===== config.mk =====
export PLATFORM = ihp-sg13g2
export DESIGN_NAME = mem_stage
export DESIGN_NICKNAME = d
export VERILOG_FILES = /design/src/rtl/mem_stage.sv
export SDC_FILE = /design/constraint.sdc
export NUM_CORES = 1
export LEC_CHECK = 0
export ABC_AREA = 0
export BUFFER_PORTS_ARGS = -buffer_cell sg13g2_buf_2
export CAP_MARGIN = 5
export CORE_MARGIN = 22
export CORE_UTILIZATION = 53
export CTS_CLUSTER_DIAMETER = 40
export DETAILED_ROUTE_END_ITERATION = 12
export GPL_ROUTABILITY_DRIVEN = 0
export PLACE_DENSITY = 0.82
export RECOVER_POWER = 25
export SKIP_LAST_GASP = 1
export SLEW_MARGIN = 20
export SYNTH_ARGS = -nofsm -noshare
export SYNTH_HDL_FRONTEND = slang
export SYNTH_SLANG_ARGS = --single-unit

===== constraint.sdc =====
create_clock -name CLK -period 4.2 [get_ports CLK]
set_clock_uncertainty 0.05 [all_clocks]
set_input_delay 0.21 -clock CLK [delete_from_list [all_inputs] [get_ports CLK]]
set_output_delay 0.21 -clock CLK [all_outputs]
set_load 0.02 [all_outputs]

===== src/rtl/mem_stage.sv =====
// RV64I memory-access stage: forwards ALU results to write-back, or runs a req/ack
// data-memory transaction for loads and stores while holding the upstream pipeline.
module mem_stage #(
  parameter int ADDR_WIDTH = 32
) (
  input  logic                  CLK,
  input  logic                  RST,
  input  logic [63:0]           res_i,
  input  logic                  alu_write_back_en_i,
  input  logic [4:0]            rd_i,
  input  logic                  load_flag_i,
  input  logic                  mem_en_i,
  input  logic [2:0]            funct3_i,
  input  logic [63:0]           store_data_i,
  output logic                  mem_req,
  output logic                  mem_we,
  output logic [ADDR_WIDTH-1:0] mem_addr,
  output logic [63:0]           mem_wdata,
  output logic [7:0]            mem_wstrb,
  input  logic                  mem_ack,
  input  logic [63:0]           mem_rdata,
  output logic                  wb_en,
  output logic [4:0]            wb_rd,
  output logic [63:0]           wb_data,
  output logic                  stall_o,
  output logic                  misalign_o
);

  typedef enum logic {IDLE, BUSY} state_t;

  state_t      state;
  state_t      state_next;

  logic        op_load;
  logic [4:0]  op_rd;
  logic [2:0]  op_funct3;
  logic [2:0]  op_off;

  logic [2:0]  off;
  logic        legal;
  logic        aligned;
  logic        accept;
  logic        reject;
  logic [7:0]  strb_base;
  logic [63:0] rdata_shifted;
  logic [63:0] load_value;

  assign off = res_i[2:0];

  always_ff @(posedge CLK or posedge RST) begin
    if (RST) state <= IDLE;
    else     state <= state_next;
  end

  // Illegal size encodings are folded into the misaligned path.
  always_comb begin
    legal      = load_flag_i ? (funct3_i != 3'b111) : !funct3_i[2];
    aligned    = 1'b1;
    strb_base  = 8'h01;
    case (funct3_i[1:0])
      2'b00:   begin aligned = 1'b1;           strb_base = 8'h01; end
      2'b01:   begin aligned = !off[0];        strb_base = 8'h03; end
      2'b10:   begin aligned = (off[1:0] == 2'b00); strb_base = 8'h0F; end
      default: begin aligned = (off == 3'b000); strb_base = 8'hFF; end
    endcase
    accept     = (state == IDLE) && mem_en_i && legal && aligned;
    reject     = (state == IDLE) && mem_en_i && !(legal && aligned);
    stall_o    = ((state == IDLE) && mem_en_i) || (state == BUSY);
    state_next = state;
    case (state)
      IDLE:    if (accept)  state_next = BUSY;
      default: if (mem_ack) state_next = IDLE;
    endcase
  end

  always_comb begin
    rdata_shifted = mem_rdata >> {op_off, 3'b000};
    case (op_funct3)
      3'b000:  load_value = {{56{rdata_shifted[7]}},  rdata_shifted[7:0]};
      3'b001:  load_value = {{48{rdata_shifted[15]}}, rdata_shifted[15:0]};
      3'b010:  load_value = {{32{rdata_shifted[31]}}, rdata_shifted[31:0]};
      3'b100:  load_value = {56'b0, rdata_shifted[7:0]};
      3'b101:  load_value = {48'b0, rdata_shifted[15:0]};
      3'b110:  load_value = {32'b0, rdata_shifted[31:0]};
      default: load_value = rdata_shifted;
    endcase
  end

  // Bus outputs stay frozen throughout BUSY; only the ack edge changes them.
  always_ff @(posedge CLK or posedge RST) begin
    if (RST) begin
      mem_req    <= 1'b0;
      mem_we     <= 1'b0;
      mem_addr   <= '0;
      mem_wdata  <= '0;
      mem_wstrb  <= '0;
      wb_en      <= 1'b0;
      wb_rd      <= '0;
      wb_data    <= '0;
      misalign_o <= 1'b0;
      op_load    <= 1'b0;
      op_rd      <= '0;
      op_funct3  <= '0;
      op_off     <= '0;
    end else begin
      wb_en      <= 1'b0;
      misalign_o <= 1'b0;
      if (state == IDLE) begin
        if (!mem_en_i) begin
          wb_en   <= alu_write_back_en_i && (rd_i != 5'd0);
          wb_rd   <= rd_i;
          wb_data <= res_i;
        end else if (accept) begin
          op_load   <= load_flag_i;
          op_rd     <= rd_i;
          op_funct3 <= funct3_i;
          op_off    <= off;
          mem_req   <= 1'b1;
          mem_we    <= !load_flag_i;
          mem_addr  <= {res_i[ADDR_WIDTH-1:3], 3'b000};
          mem_wstrb <= load_flag_i ? 8'h00 : (strb_base << off);
          mem_wdata <= load_flag_i ? 64'd0 : (store_data_i << {off, 3'b000});
        end else if (reject) begin
          misalign_o <= 1'b1;
        end
      end else if (mem_ack) begin
        mem_req   <= 1'b0;
        mem_we    <= 1'b0;
        mem_wstrb <= 8'h00;
        if (op_load) begin
          wb_en   <= (op_rd != 5'd0);
          wb_rd   <= op_rd;
          wb_data <= load_value;
        end
      end
    end
  end

endmodule


# After elaboration in Yosys (flattened, before gate mapping)
# Index checks and enable logic that the tools add are counted.
# classes
shift,3
n_bitwise,1
muxes,36
n_eq_ne,11
reduce_logical,22
# ops
cell,count
64-bit case mux with 6 select lines,1
64-bit two-way mux,5
64-bit by 6-bit << shifter with 64-bit output,1
64-bit by 6-bit right shift with 64-bit output,1
8-bit two-way mux,5
8-bit case mux with 3 select lines,1
5-bit two-way mux,4
1-bit two-way mux,19
5-bit nonzero test,2
"3-bit equality test, second input constant",3
3-bit AND reduction,3
8-bit by 3-bit << shifter with 8-bit output,1
1-bit logical AND,6
3-bit zero test,2
1-bit zero test,4
2-bit zero test,2
"2-bit by 1-bit != test with 1-bit output, second input constant",2
2-bit nonzero test,2
"3-bit by 1-bit equality test with 1-bit output, second input constant",1
"3-bit by 2-bit equality test with 1-bit output, second input constant",1
"3-bit != test, second input constant",1
1-bit case mux with 3 select lines,1
"2-bit by 1-bit equality test with 1-bit output, second input constant",1
"2-bit equality test, second input constant",1
other kinds (3),3
# word_totals
out_inout_bits,178
elab_cells,87
ff_bits,187
input_bits,206

# Longest topological paths before layout
# Gate-level depths: netlist of run 1.
# logic_depth
ltp_word,9
depth_mapped,9
ltp_nobuf,5

# Worst setup path before layout of run 1
# Ideal clock, no wire load.
# synth_timing
path_type,reg2reg
start,register op_off[1]
end,register wb_data[36]
period_less_slack_ps,1326
arrival_ps,1149
required_ps,4023
n_path_buf,3
stages_incl_launch_ff,9
setup_time_ps,127
setup_slack_ps,2874
path_cell_list,dfrbpq_1 -> buf_16 -> mux2_2 -> mux4_1 -> a21o_1 -> a221oi_1 -> buf_4 -> buf_8 -> a22oi_1
# synth_via
elab_chain_cells,5
# synth_rtl
element,line,text
from (decl),37,logic [2:0] op_off;
from (signal assigned),104,op_off <= '0;
from (signal assigned),117,op_off <= off;
64-bit by 6-bit right shift with 64-bit output,77,"rdata_shifted = mem_rdata >> {op_off, 3'b000};"
64-bit case mux with 6 select lines,78,case (op_funct3)
64-bit two-way mux,130,if (op_load) begin
64-bit two-way mux,126,end else if (mem_ack) begin
64-bit two-way mux,108,if (state == IDLE) begin
to (signal assigned),112,wb_data <= res_i;
to (signal assigned),133,wb_data <= load_value;
to (decl),24,"output logic [63:0] wb_data,"
# Every way passes these cells. The select of a mux whose other input is x is not followed.
# A chain may end at the register's enable or synchronous reset.

# Final worst setup path of run 1
# layout_timing
start,register op_off[2]
end,register wb_data[62]
# The elaborated chain is that of the path after synthesis.

==> reports/results.tsv, run 1 <==
stage	metric	value	unit
global_routing	grt_pass1_wl	93100	µm
status	violations	max-fanout violations	
die	well_tap_count	0	
sta	fin_tns_setup	0	ns
global_routing	grt.total_usage	14.4	%
cts	htree_levels	5	
sta	drv_fanout	1	
sta	period_minus_slack	2.57	ns
status	outcome	finished, violations left	
sta	max_slew.worst_pin.slew	0.661	ns
layout	drive_gt1_share	22.3	%
synthesis	post-synth-top-area-fraction	44.7	%
synthesis	synth.avg_cell_area	18.0	µm²
cts	root_buffer	buf_8	
detailed_routing	post_drt_wl_per_cell	39.1	µm
synthesis	netlist_instances	1139	
layout	final-seq-area	9160	µm²
sta	max_freq	389	MHz
setup_path	ff2ff_path_depth	10	
place	dpl-instance-area	24000	µm²
global_routing	first_global_vias	11400	
detailed_routing	drtIter0Drc	1060	
die	ios	384	
global_routing	grt_overflow	0	
job	drv_cap	0	
layout	final_core_util	69.6	%
sta	finalSetupViolCount	0	
hold_path	hp-class	in -> reg	
hold_path	hold_start	res_i[9]	
setup_path	critPathLaunchType	flip-flop	
layout	mostFrequentLayoutCell	buf_2	
setup_path	rrSetupSlack	1.63	ns
cts	clk_latency	0.37	ns
cts	clk_pin_slew	0.03	ns
detailed_routing	drc_errors	0	
global_routing	grt_antenna_before_repair	0	
synthesis	synth.distinct_cells	32	
die	die_area	57900	µm²
layout	fillCellCount	1712	
setup_path	cp-end-kind	flip-flop	
cts	tritoncts	done	
place	hpwl	51500	µm
power_and_ir_drop	power.density	245	nW/µm²
setup_path	r2r_end	wb_data[62]	
cts	cts_resized	0	
setup_path	critical_path_class	reg -> reg	
power_and_ir_drop	p_leak	933	nW
synthesis	synth-seq-cells	187	
cts	cts.sinks	187	
setup_path	r2r_start	op_off[2]	
synthesis	synth.area.top_cells	dfrbpq_1 45%, mux2_1 11%, mux4_1 9.9%, o21ai_1 6.7%, a22oi_1 4.8%	
sta	finalHoldViolations	0	
power_and_ir_drop	finalPower	0.00644	W
synthesis	synth_warnings	1	
layout	antenna-diode-count	0	
hold_path	holdPathStages	3	
die	die_w	241	µm
synthesis	syn_area	20500	µm²
sta	worst_slew_margin_rel	73.7	%
die	core_area	37800	µm²
detailed_routing	antenna_left	0	
synthesis	netlist.top_cell.by_area	dfrbpq_1	
sta	finalCritPeriodShare	61.3	%
synthesis	yosysSeqAreaShare	44.7	%
setup_path	crit_path_max_fanout	8	
layout	syn_to_final_growth	28.5	%
hold_path	whs_endpoint	mem_addr[9]	
cts	cts_made_buffers	49	
layout	multiInputGateArea	9990	µm²
sta	whs	0.0173	ns
die	start_util	54.1	%
die	rows	51	
setup_path	required	4.40	ns
detailed_routing	vias	11900	
detailed_routing	drt_wl_total	65500	µm
global_routing	grt_start_max_net_pins	17	
detailed_routing	viasPerCell	7.09	
layout	fin_area	26300	µm²
detailed_routing	dr.pass1.iters	5	
die	die_h	241	µm
layout	layout_common_cells	319 x buf_2, 216 x buf_1, 187 x dfrbpq_1	
sta	grt_setup_unrepaired	false	
setup_path	worstPathArrival	2.78	ns
power_and_ir_drop	ir_worst_vdd	5.18	mV
sta	finalMaxSlewViolations	0	
layout	final_nets	1881	
place	port_buffers	380	
cts	cts_buffer_depth	3	
==> synth_stat cells <==
cell type and count:
nand2_1 131, nor2b_2 1, nor4_1 2, buf_4 15, and4_1 1, and3_1 2, nor2b_1 18, nor2_2 1
or2_1 7, and2_1 33, nor3_2 2, buf_8 5, o21ai_1 152, nor3_1 30, nor2_1 21, nand3_1 37
a21oi_1 34, inv_2 2, mux4_1 53, a22oi_1 90, buf_16 1, a21o_1 26, mux2_1 119, mux2_2 1
buf_1 48, nand2b_1 18, dfrbpq_1 187, inv_1 41, nand4_1 4, buf_2 40, a221oi_1 16, tielo 1
==> repair_timing <==
| item | 4_1_cts | 5_1_grt |
|---|---|---|
| hold buffers | 54 | 3 |
| setup buffers | 0 | 0 |
| endpoints found under the hold margin | 54 | 3 |
| setup endpoints to repair | 0 | 0 |
==> state kept, by name, indices dropped and copies added (netlist names), 3 cells and up <==
register / cells
mem_wdata: 64
op_rd: 5
wb_rd: 5
op_funct3: 3
mem_wstrb: 8
wb_data: 64
op_off: 3
mem_addr: 29
==> metal layers <==
| metal | global-route usage (%) | wire [µm] | vias to the layer above |
|---|---|---|---|
| Metal5 | 0 | 91 | - |
| Metal4 | 0.770 | 5010 | 24 |
| Metal3 | 22.6 | 29600 | 747 |
| Metal2 | 35.6 | 30800 | 5705 |
| Metal1 | - | - | 5421 |
==> logic make-up (layout without fill, tap and decap cells) <==
group                  after synthesis  count (layout)  share of synthesized area, %
DFF                                187             187                          44.7
and+or+nand+nor                    308             308                          12.5
other                                1               3                        0.0354
AOI/OAI and AO/OA                  318             318                          15.7
buffers and inverters              152             689                          6.49
muxes                              173             173                          20.5
==> critical path, cell delays in order, from the launching register on <==
cell           delay, ns
dfrbpq_1            0.18
buf_1               0.22
buf_1               0.24
nor2b_2             0.10
nand3_1             0.07
nand3_1             0.09
a221oi_1            0.54
buf_1               0.25
buf_1               0.21
a22oi_1             0.11
dlygate4sd3_1       0.40
==> area by class of cell <==
| type | count | area share, % |
|---|---|---|
| sequential | 187 | 34.8 |
| inverter | 43 | 0.903 |
| timing repair buffer | 592 | 20.5 |
| clock inverter | 5 | 0.103 |
| tie | 3 | 0.0827 |
| multi-input combinational | 799 | 37.9 |
| clock buffer | 49 | 5.71 |
==> worst max path at each step <==
stage                          from           end  slack [ns]  depth (start not counted)
final                     op_off[2]   wb_data[62]        1.63                         10
after CTS                 op_off[2]   wb_data[62]        1.71                         10
after global routing      op_off[2]   wb_data[62]        1.46                         10
after detailed placement  op_off[2]   wb_data[60]        2.07                          9
after global placement    op_off[2]   wb_data[59]        2.13                          9
after floorplan                 RST  mem_addr[10]        0.56                          1
==> power by group <==
part           switching (W)  internal (W)
combinational       0.000937      0.000737
clock               0.000590       0.00113
sequential          0.000161       0.00288
total                0.00169       0.00476
==> stage by stage <==
stage | cells | setup slack [ns]
after floorplan | 1141 | 0.559
after global placement | 1567 | 2.13
after detailed placement | 1567 | 2.07
after CTS | 1675 | 1.71
after global routing | 1678 | 1.46
final | 1678 | 1.63
(Power assumes the default switching activity.)
==> inputs of run 2 (changes only) <==
==> constraint.sdc (replaced) <==
create_clock -name CLK -period 2.5 [get_ports CLK]
set_clock_uncertainty 0.05 [all_clocks]
set_input_delay 0.125 -clock CLK [delete_from_list [all_inputs] [get_ports CLK]]
set_output_delay 0.125 -clock CLK [all_outputs]
set_load 0.02 [all_outputs]
==> run 2 against run 1 <==
  * Highest routed layer unchanged
  * Critical path type unchanged
  * Combinational power rose by 69%
  * Sequential power grew 69%
  * Sequential share of layout area down 0.72 points
  * Largest cell class unchanged
  * Die area did not move
  * First-iteration DRC count increased by 28%
  * The run still ends with max-fanout violations unresolved
  * Clock power is 69% higher
  * Worst hold slack gained 0.021 ns
  * Critical path depth shrank 1
==> reports/results.tsv, run 2 (synthesized netlist as in run 1, its figures left out) <==
stage	metric	value	unit	change
place	dpl-instance-area	24000	µm²	about the same
die	core_area	37800	µm²	unchanged
sta	drv_fanout	1		unchanged
place	hpwl	51900	µm	was 51500 µm
setup_path	crit_top_cell	buf_2		was buf_1
sta	worst_slew_margin_rel	77.4	%	was 73.7%
layout	final_core_util	71.0	%	was 69.6%
place	port_buffers	380		unchanged
detailed_routing	drtIter0Drc	1361		was 1060
die	rows	51		unchanged
detailed_routing	drt_wl_total	67200	µm	was 65500 µm
detailed_routing	vias	12200		was 11900
setup_path	cp-end-kind	flip-flop		unchanged
power_and_ir_drop	finalPower	0.0109	W	was 0.00644 W
sta	finalHoldViolations	0		unchanged
global_routing	grt.total_usage	15.0	%	was 14.4%
setup_path	critical_path_class	reg -> reg		unchanged
detailed_routing	dr.pass1.iters	5		unchanged
setup_path	worstPathArrival	2.42	ns	was 2.78 ns
global_routing	grt_overflow	0		unchanged
detailed_routing	antenna_left	0		unchanged
die	well_tap_count	0		unchanged
place	dp_cells	1573		was 1567
cts	clk_latency	0.38	ns	was 0.37 ns
sta	finalSetupViolCount	0		unchanged
status	outcome	finished, violations left		unchanged
sta	max_slew.worst_pin.slew	0.568	ns	was 0.661 ns
cts	tritoncts	done		unchanged
layout	layout_common_cells	277 x buf_2, 266 x buf_1, 187 x dfrbpq_1		was 319 x buf_2, 216 x buf_1, 187 x dfrbpq_1
setup_path	required	2.71	ns	was 4.40 ns
power_and_ir_drop	p_leak	917	nW	was 933 nW
global_routing	grt_antenna_before_repair	0		unchanged
sta	finalCritPeriodShare	88.3	%	was 61.3%
setup_path	cp_cell_sequence	buf_2 -> mux2_2 -> mux4_1 -> a21o_1 -> a221oi_1 -> buf_2 -> buf_1 -> a22oi_1 -> dlygate4sd3_1		was buf_1 -> buf_1 -> nor2b_2 -> nand3_1 -> nand3_1 -> a221oi_1 -> buf_1 -> buf_1 -> a22oi_1 -> dlygate4sd3_1
die	die_h	241	µm	unchanged
global_routing	grt_start_max_net_pins	17		unchanged
sta	grt_setup_unrepaired	false		unchanged
sta	finalMaxSlewViolations	0		unchanged
sta	period_minus_slack	2.21	ns	was 2.57 ns
layout	antenna-diode-count	0		unchanged
layout	mostFrequentLayoutCell	buf_2		unchanged
layout	fillCellCount	1644		was 1712
job	drv_cap	0		unchanged
detailed_routing	viasPerCell	7.07		was 7.09
global_routing	first_global_vias	11800		was 11400
die	die_w	241	µm	unchanged
die	die_area	57900	µm²	unchanged
setup_path	slowest_stage	dlygate4sd3_1		was a221oi_1
sta	max_freq	453	MHz	was 389 MHz
setup_path	rrSetupSlack	0.29	ns	was 1.63 ns
power_and_ir_drop	ir_worst_vdd	9.10	mV	was 5.18 mV
die	start_util	54.1	%	unchanged
setup_path	crit_path_max_fanout	8		unchanged
detailed_routing	post_drt_wl_per_cell	39.0	µm	was 39.1 µm
cts	root_buffer	buf_8		unchanged
layout	syn_to_final_growth	31.2	%	was 28.5%
status	violations	max-fanout violations		unchanged
cts	cts_made_buffers	49		unchanged
die	ios	384		unchanged
setup_path	cpPeakStageDelay	0.40	ns	was 0.54 ns
cts	clk_pin_slew	0.03	ns	about the same
hold_path	hp-class	in -> reg		unchanged
sta	fin_tns_setup	0	ns	unchanged
layout	post_layout_nonfiller_instances	1721		was 1678
setup_path	critPathLaunchType	flip-flop		unchanged
detailed_routing	drc_errors	0		unchanged
cts	htree_levels	5		unchanged
cts	cts_buffer_depth	3		unchanged
power_and_ir_drop	power.density	404	nW/µm²	was 245 nW/µm²
layout	drive_gt1_share	19.3	%	was 22.3%
layout	top_regs	mem_wdata (64), wb_data (64), mem_addr (29)		unchanged
layout	final_nets	1924		was 1881
global_routing	grt_pass1_wl	96400	µm	was 93100 µm
layout	fin_area	26900	µm²	was 26300 µm²
cts	cts.sinks	187		unchanged
[run 2: metrics by stage]
stage	worst slack [ns]	hold WS, ns
global route	0.185	0.00262
global placement	0.516	0.222
detailed placement	0.483	0.226
floorplan	0.504	0.149
CTS	0.0829	0.00983
finish	0.293	0.0382
[run 2: timing repair]
item	in CTS	in global routing
setup buffers	0	2
setup endpoints to repair	0	6
hold buffers	91	1
gates resized for setup	0	0
endpoints found under the hold margin	119	1
[run 2: layout make-up]
| cell class | count | area [µm²] | share of cell area (%) |
|---|---|---|---|
| Clock buffer | 49 | 1500 | 5.59 |
| Sequential cell | 187 | 9160 | 34.1 |
| Timing Repair Buffer | 635 | 5950 | 22.1 |
| Clock inverter | 5 | 27.2 | 0.101 |
| Multi-Input combinational cell | 799 | 9990 | 37.2 |
| Inverter | 43 | 238 | 0.884 |
| Tie cell | 3 | 21.8 | 0.0810 |
[run 2: power breakdown]
part           internal [W]  total [W]  switching, W
combinational       0.00126    0.00283       0.00157
sequential          0.00485    0.00514      0.000292
clock               0.00191    0.00290      0.000992
total               0.00801     0.0109       0.00286
[run 2: path summary, 6_finish.rpt]
check / endpoint / depth (start not counted) / start
max in group asynchronous: mem_wdata[60] / 6 / RST
setup reg to reg: wb_data[62] / 9 / op_off[1]
hold / removal: wb_data[51] / 4 / mem_rdata[51]
hold reg to reg: mem_addr[8] / 2 / mem_addr[8]
min in group asynchronous: mem_wdata[55] / 3 / RST
setup / recovery: wb_data[62] / 9 / op_off[1]
[run 2: critical path: cells and delay by family, from the launching register on]
family	cells	cell delay, ns
mux	2	0.46
compound gates	3	0.33
buf+inv	4	0.94
flops	1	0.31
[run 2: metal layers]
layer,vias up,track usage (%),wire length (µm)
Metal1,5519,-,-
Metal5,-,0,203
Metal2,5811,36.2,31000
Metal3,809,23.7,30300
Metal4,28,1.40,5710
==> inputs of run 3 (changes only) <==
--- a/config.mk
+++ b/config.mk
@@ -14,7 +14,6 @@
 export DETAILED_ROUTE_END_ITERATION = 12
 export GPL_ROUTABILITY_DRIVEN = 0
 export PLACE_DENSITY = 0.82
-export RECOVER_POWER = 25
 export SKIP_LAST_GASP = 1
 export SLEW_MARGIN = 20
 export SYNTH_ARGS = -nofsm -noshare
==> run 3 against run 2 <==
  * The flow still finishes with violations (max-fanout violations)
  * Global-route usage did not move
  * Fmax rose by 0.79%
  * Total power rose by 0.80%
  * Critical path depth did not move
  * Non-clock buffer count did not move
  * Setup slack improved by 0.017 ns
  * Die area did not move
  * Utilization rose by 0.55 points
  * Combinational power rose by 3%
  * Sequential cell count did not move
  * Clock-buffer cell count did not move
  * Critical endpoint unchanged
  * Largest power group unchanged
  * Highest routed layer unchanged
==> reports/results.tsv, run 3 (synthesized netlist as in run 1, its figures left out) <==
stage	metric	value	unit	change
layout	final_nets	1924		unchanged
power_and_ir_drop	p_leak	921	nW	was 917 nW
sta	finalSetupViolCount	0		unchanged
detailed_routing	viasPerCell	7.14		was 7.07
sta	finalCritPeriodShare	87.6	%	was 88.3%
sta	max_freq	457	MHz	was 453 MHz
detailed_routing	drtIter0Drc	1388		was 1361
detailed_routing	post_drt_wl_per_cell	39.1	µm	was 39.0 µm
global_routing	grt_start_max_net_pins	17		unchanged
layout	drive_gt1_share	26.0	%	was 19.3%
layout	top_regs	mem_wdata (64), wb_data (64), mem_addr (29)		unchanged
setup_path	critical_path_class	reg -> reg		unchanged
detailed_routing	dr.pass1.iters	5		unchanged
global_routing	grt_antenna_before_repair	0		unchanged
layout	antenna-diode-count	0		unchanged
sta	grt_setup_unrepaired	false		unchanged
sta	drv_fanout	1		unchanged
power_and_ir_drop	power.density	404	nW/µm²	about the same
hold_path	hp-class	in -> reg		unchanged
setup_path	cp-end-kind	flip-flop		unchanged
sta	finalMaxSlewViolations	0		unchanged
sta	period_minus_slack	2.19	ns	was 2.21 ns
setup_path	worstPathArrival	2.40	ns	was 2.42 ns
die	start_util	54.1	%	unchanged
cts	cts_buffer_depth	3		unchanged
place	hpwl	51900	µm	unchanged
cts	htree_levels	5		unchanged
detailed_routing	drt_wl_total	67300	µm	was 67200 µm
global_routing	grt.total_usage	15.0	%	unchanged
die	ios	384		unchanged
detailed_routing	drc_errors	0		unchanged
setup_path	crit_path_max_fanout	8		unchanged
cts	clk_latency	0.38	ns	about the same
cts	cts_resized	0		unchanged
die	rows	51		unchanged
die	well_tap_count	0		unchanged
cts	cts.sinks	187		unchanged
die	die_h	241	µm	unchanged
sta	worst_slew_margin_rel	77.0	%	was 77.4%
cts	root_buffer	buf_8		unchanged
setup_path	required	2.71	ns	about the same
sta	fin_tns_setup	0	ns	unchanged
global_routing	grt_overflow	0		unchanged
sta	max_slew.worst_pin.slew	0.576	ns	was 0.568 ns
layout	layout_common_cells	391 x buf_2, 187 x dfrbpq_1, 152 x o21ai_1, 152 x buf_1, 131 x nand2_1		was 277 x buf_2, 266 x buf_1, 187 x dfrbpq_1
setup_path	rrSetupSlack	0.31	ns	was 0.29 ns
status	outcome	finished, violations left		unchanged
job	drv_cap	0		unchanged
layout	mostFrequentLayoutCell	buf_2		unchanged
place	port_buffers	380		unchanged
global_routing	first_global_vias	11800		unchanged
layout	fin_area	27100	µm²	was 26900 µm²
die	die_area	57900	µm²	unchanged
cts	cts_made_buffers	49		unchanged
place	dpl-instance-area	24000	µm²	unchanged
global_routing	grt_pass1_wl	96400	µm	unchanged
detailed_routing	antenna_left	0		unchanged
layout	syn_to_final_growth	32.3	%	was 31.2%
sta	finalHoldViolations	0		unchanged
cts	clk_pin_slew	0.03	ns	about the same
die	die_w	241	µm	unchanged
setup_path	critPathLaunchType	flip-flop		unchanged
cts	tritoncts	done		unchanged
power_and_ir_drop	ir_worst_vdd	6.72	mV	was 9.10 mV
layout	final_core_util	71.6	%	was 71.0%
status	violations	max-fanout violations		unchanged
detailed_routing	vias	12300		was 12200
die	core_area	37800	µm²	unchanged
## run 3: cell types whose count changed in the layout (fill, tap and decap cells not counted)
cell | before | now
inv_1 | 46 | 45
buf_1 | 266 | 152
inv_2 | 2 | 3
buf_2 | 277 | 391
## run 3: critical path, cell delays in order (launching register included)
cell and delay [ns]:
dfrbpq_1 0.30, buf_2 0.20, mux2_2 0.22, mux4_1 0.23, a21o_1 0.13, a221oi_1 0.09, buf_2 0.15, buf_1 0.17
a22oi_1 0.11, dlygate4sd3_1 0.41
## run 3: where the power goes
group / switching (W) / total [W] / internal, W
Clock: 0.000996 / 0.00290 / 0.00191
Sequential: 0.000297 / 0.00514 / 0.00485
Combinational: 0.00158 / 0.00291 / 0.00133
Total: 0.00287 / 0.0110 / 0.00808
## run 3: what timing repair did
item | in CTS | in global routing
setup buffers | 0 | 2
endpoints found under the setup margin | 0 | 6
endpoints found under the hold margin | 119 | 1
hold buffers | 91 | 1
## run 3: layout make-up
class / count / area (µm²)
Clock buffer: 49 / 1500
Tie cell: 3 / 21.8
Sequential cell: 187 / 9160
Timing Repair Buffer: 635 / 6150
Multi-Input combinational cell: 799 / 9990
Clock inverter: 5 / 27.2
Inverter: 43 / 240
Fill cell: 1569 / 10800
## run 3: per-layer routing
metal,part of all wire (%),wire length (µm),global-route usage (%)
Metal5,0.24,164,0
Metal2,45,30300,36.2
Metal4,9.5,6430,1.40
Metal3,45,30400,23.7
## run 3: final timing paths
path,startpoint,end,cells past startpoint
max in group asynchronous,RST,mem_wdata[20],6
setup reg to reg,op_off[1],wb_data[62],9
min in group asynchronous,RST,mem_wdata[55],3
setup / recovery,op_off[1],wb_data[62],9
hold / removal,mem_rdata[55],wb_data[55],4
hold reg to reg,mem_addr[8],mem_addr[8],2
## run 3: metrics by stage
stage               instances  hold WS (ns)  power [W]  setup WS (ns)
finish                   1721        0.0377     0.0110          0.311
CTS                      1718       0.00983     0.0108         0.0829
detailed placement       1573         0.226    0.00785          0.483
global route             1721       0.00263     0.0113          0.185
global placement         1573         0.222    0.00779          0.516
floorplan                1141         0.149    0.00682          0.504
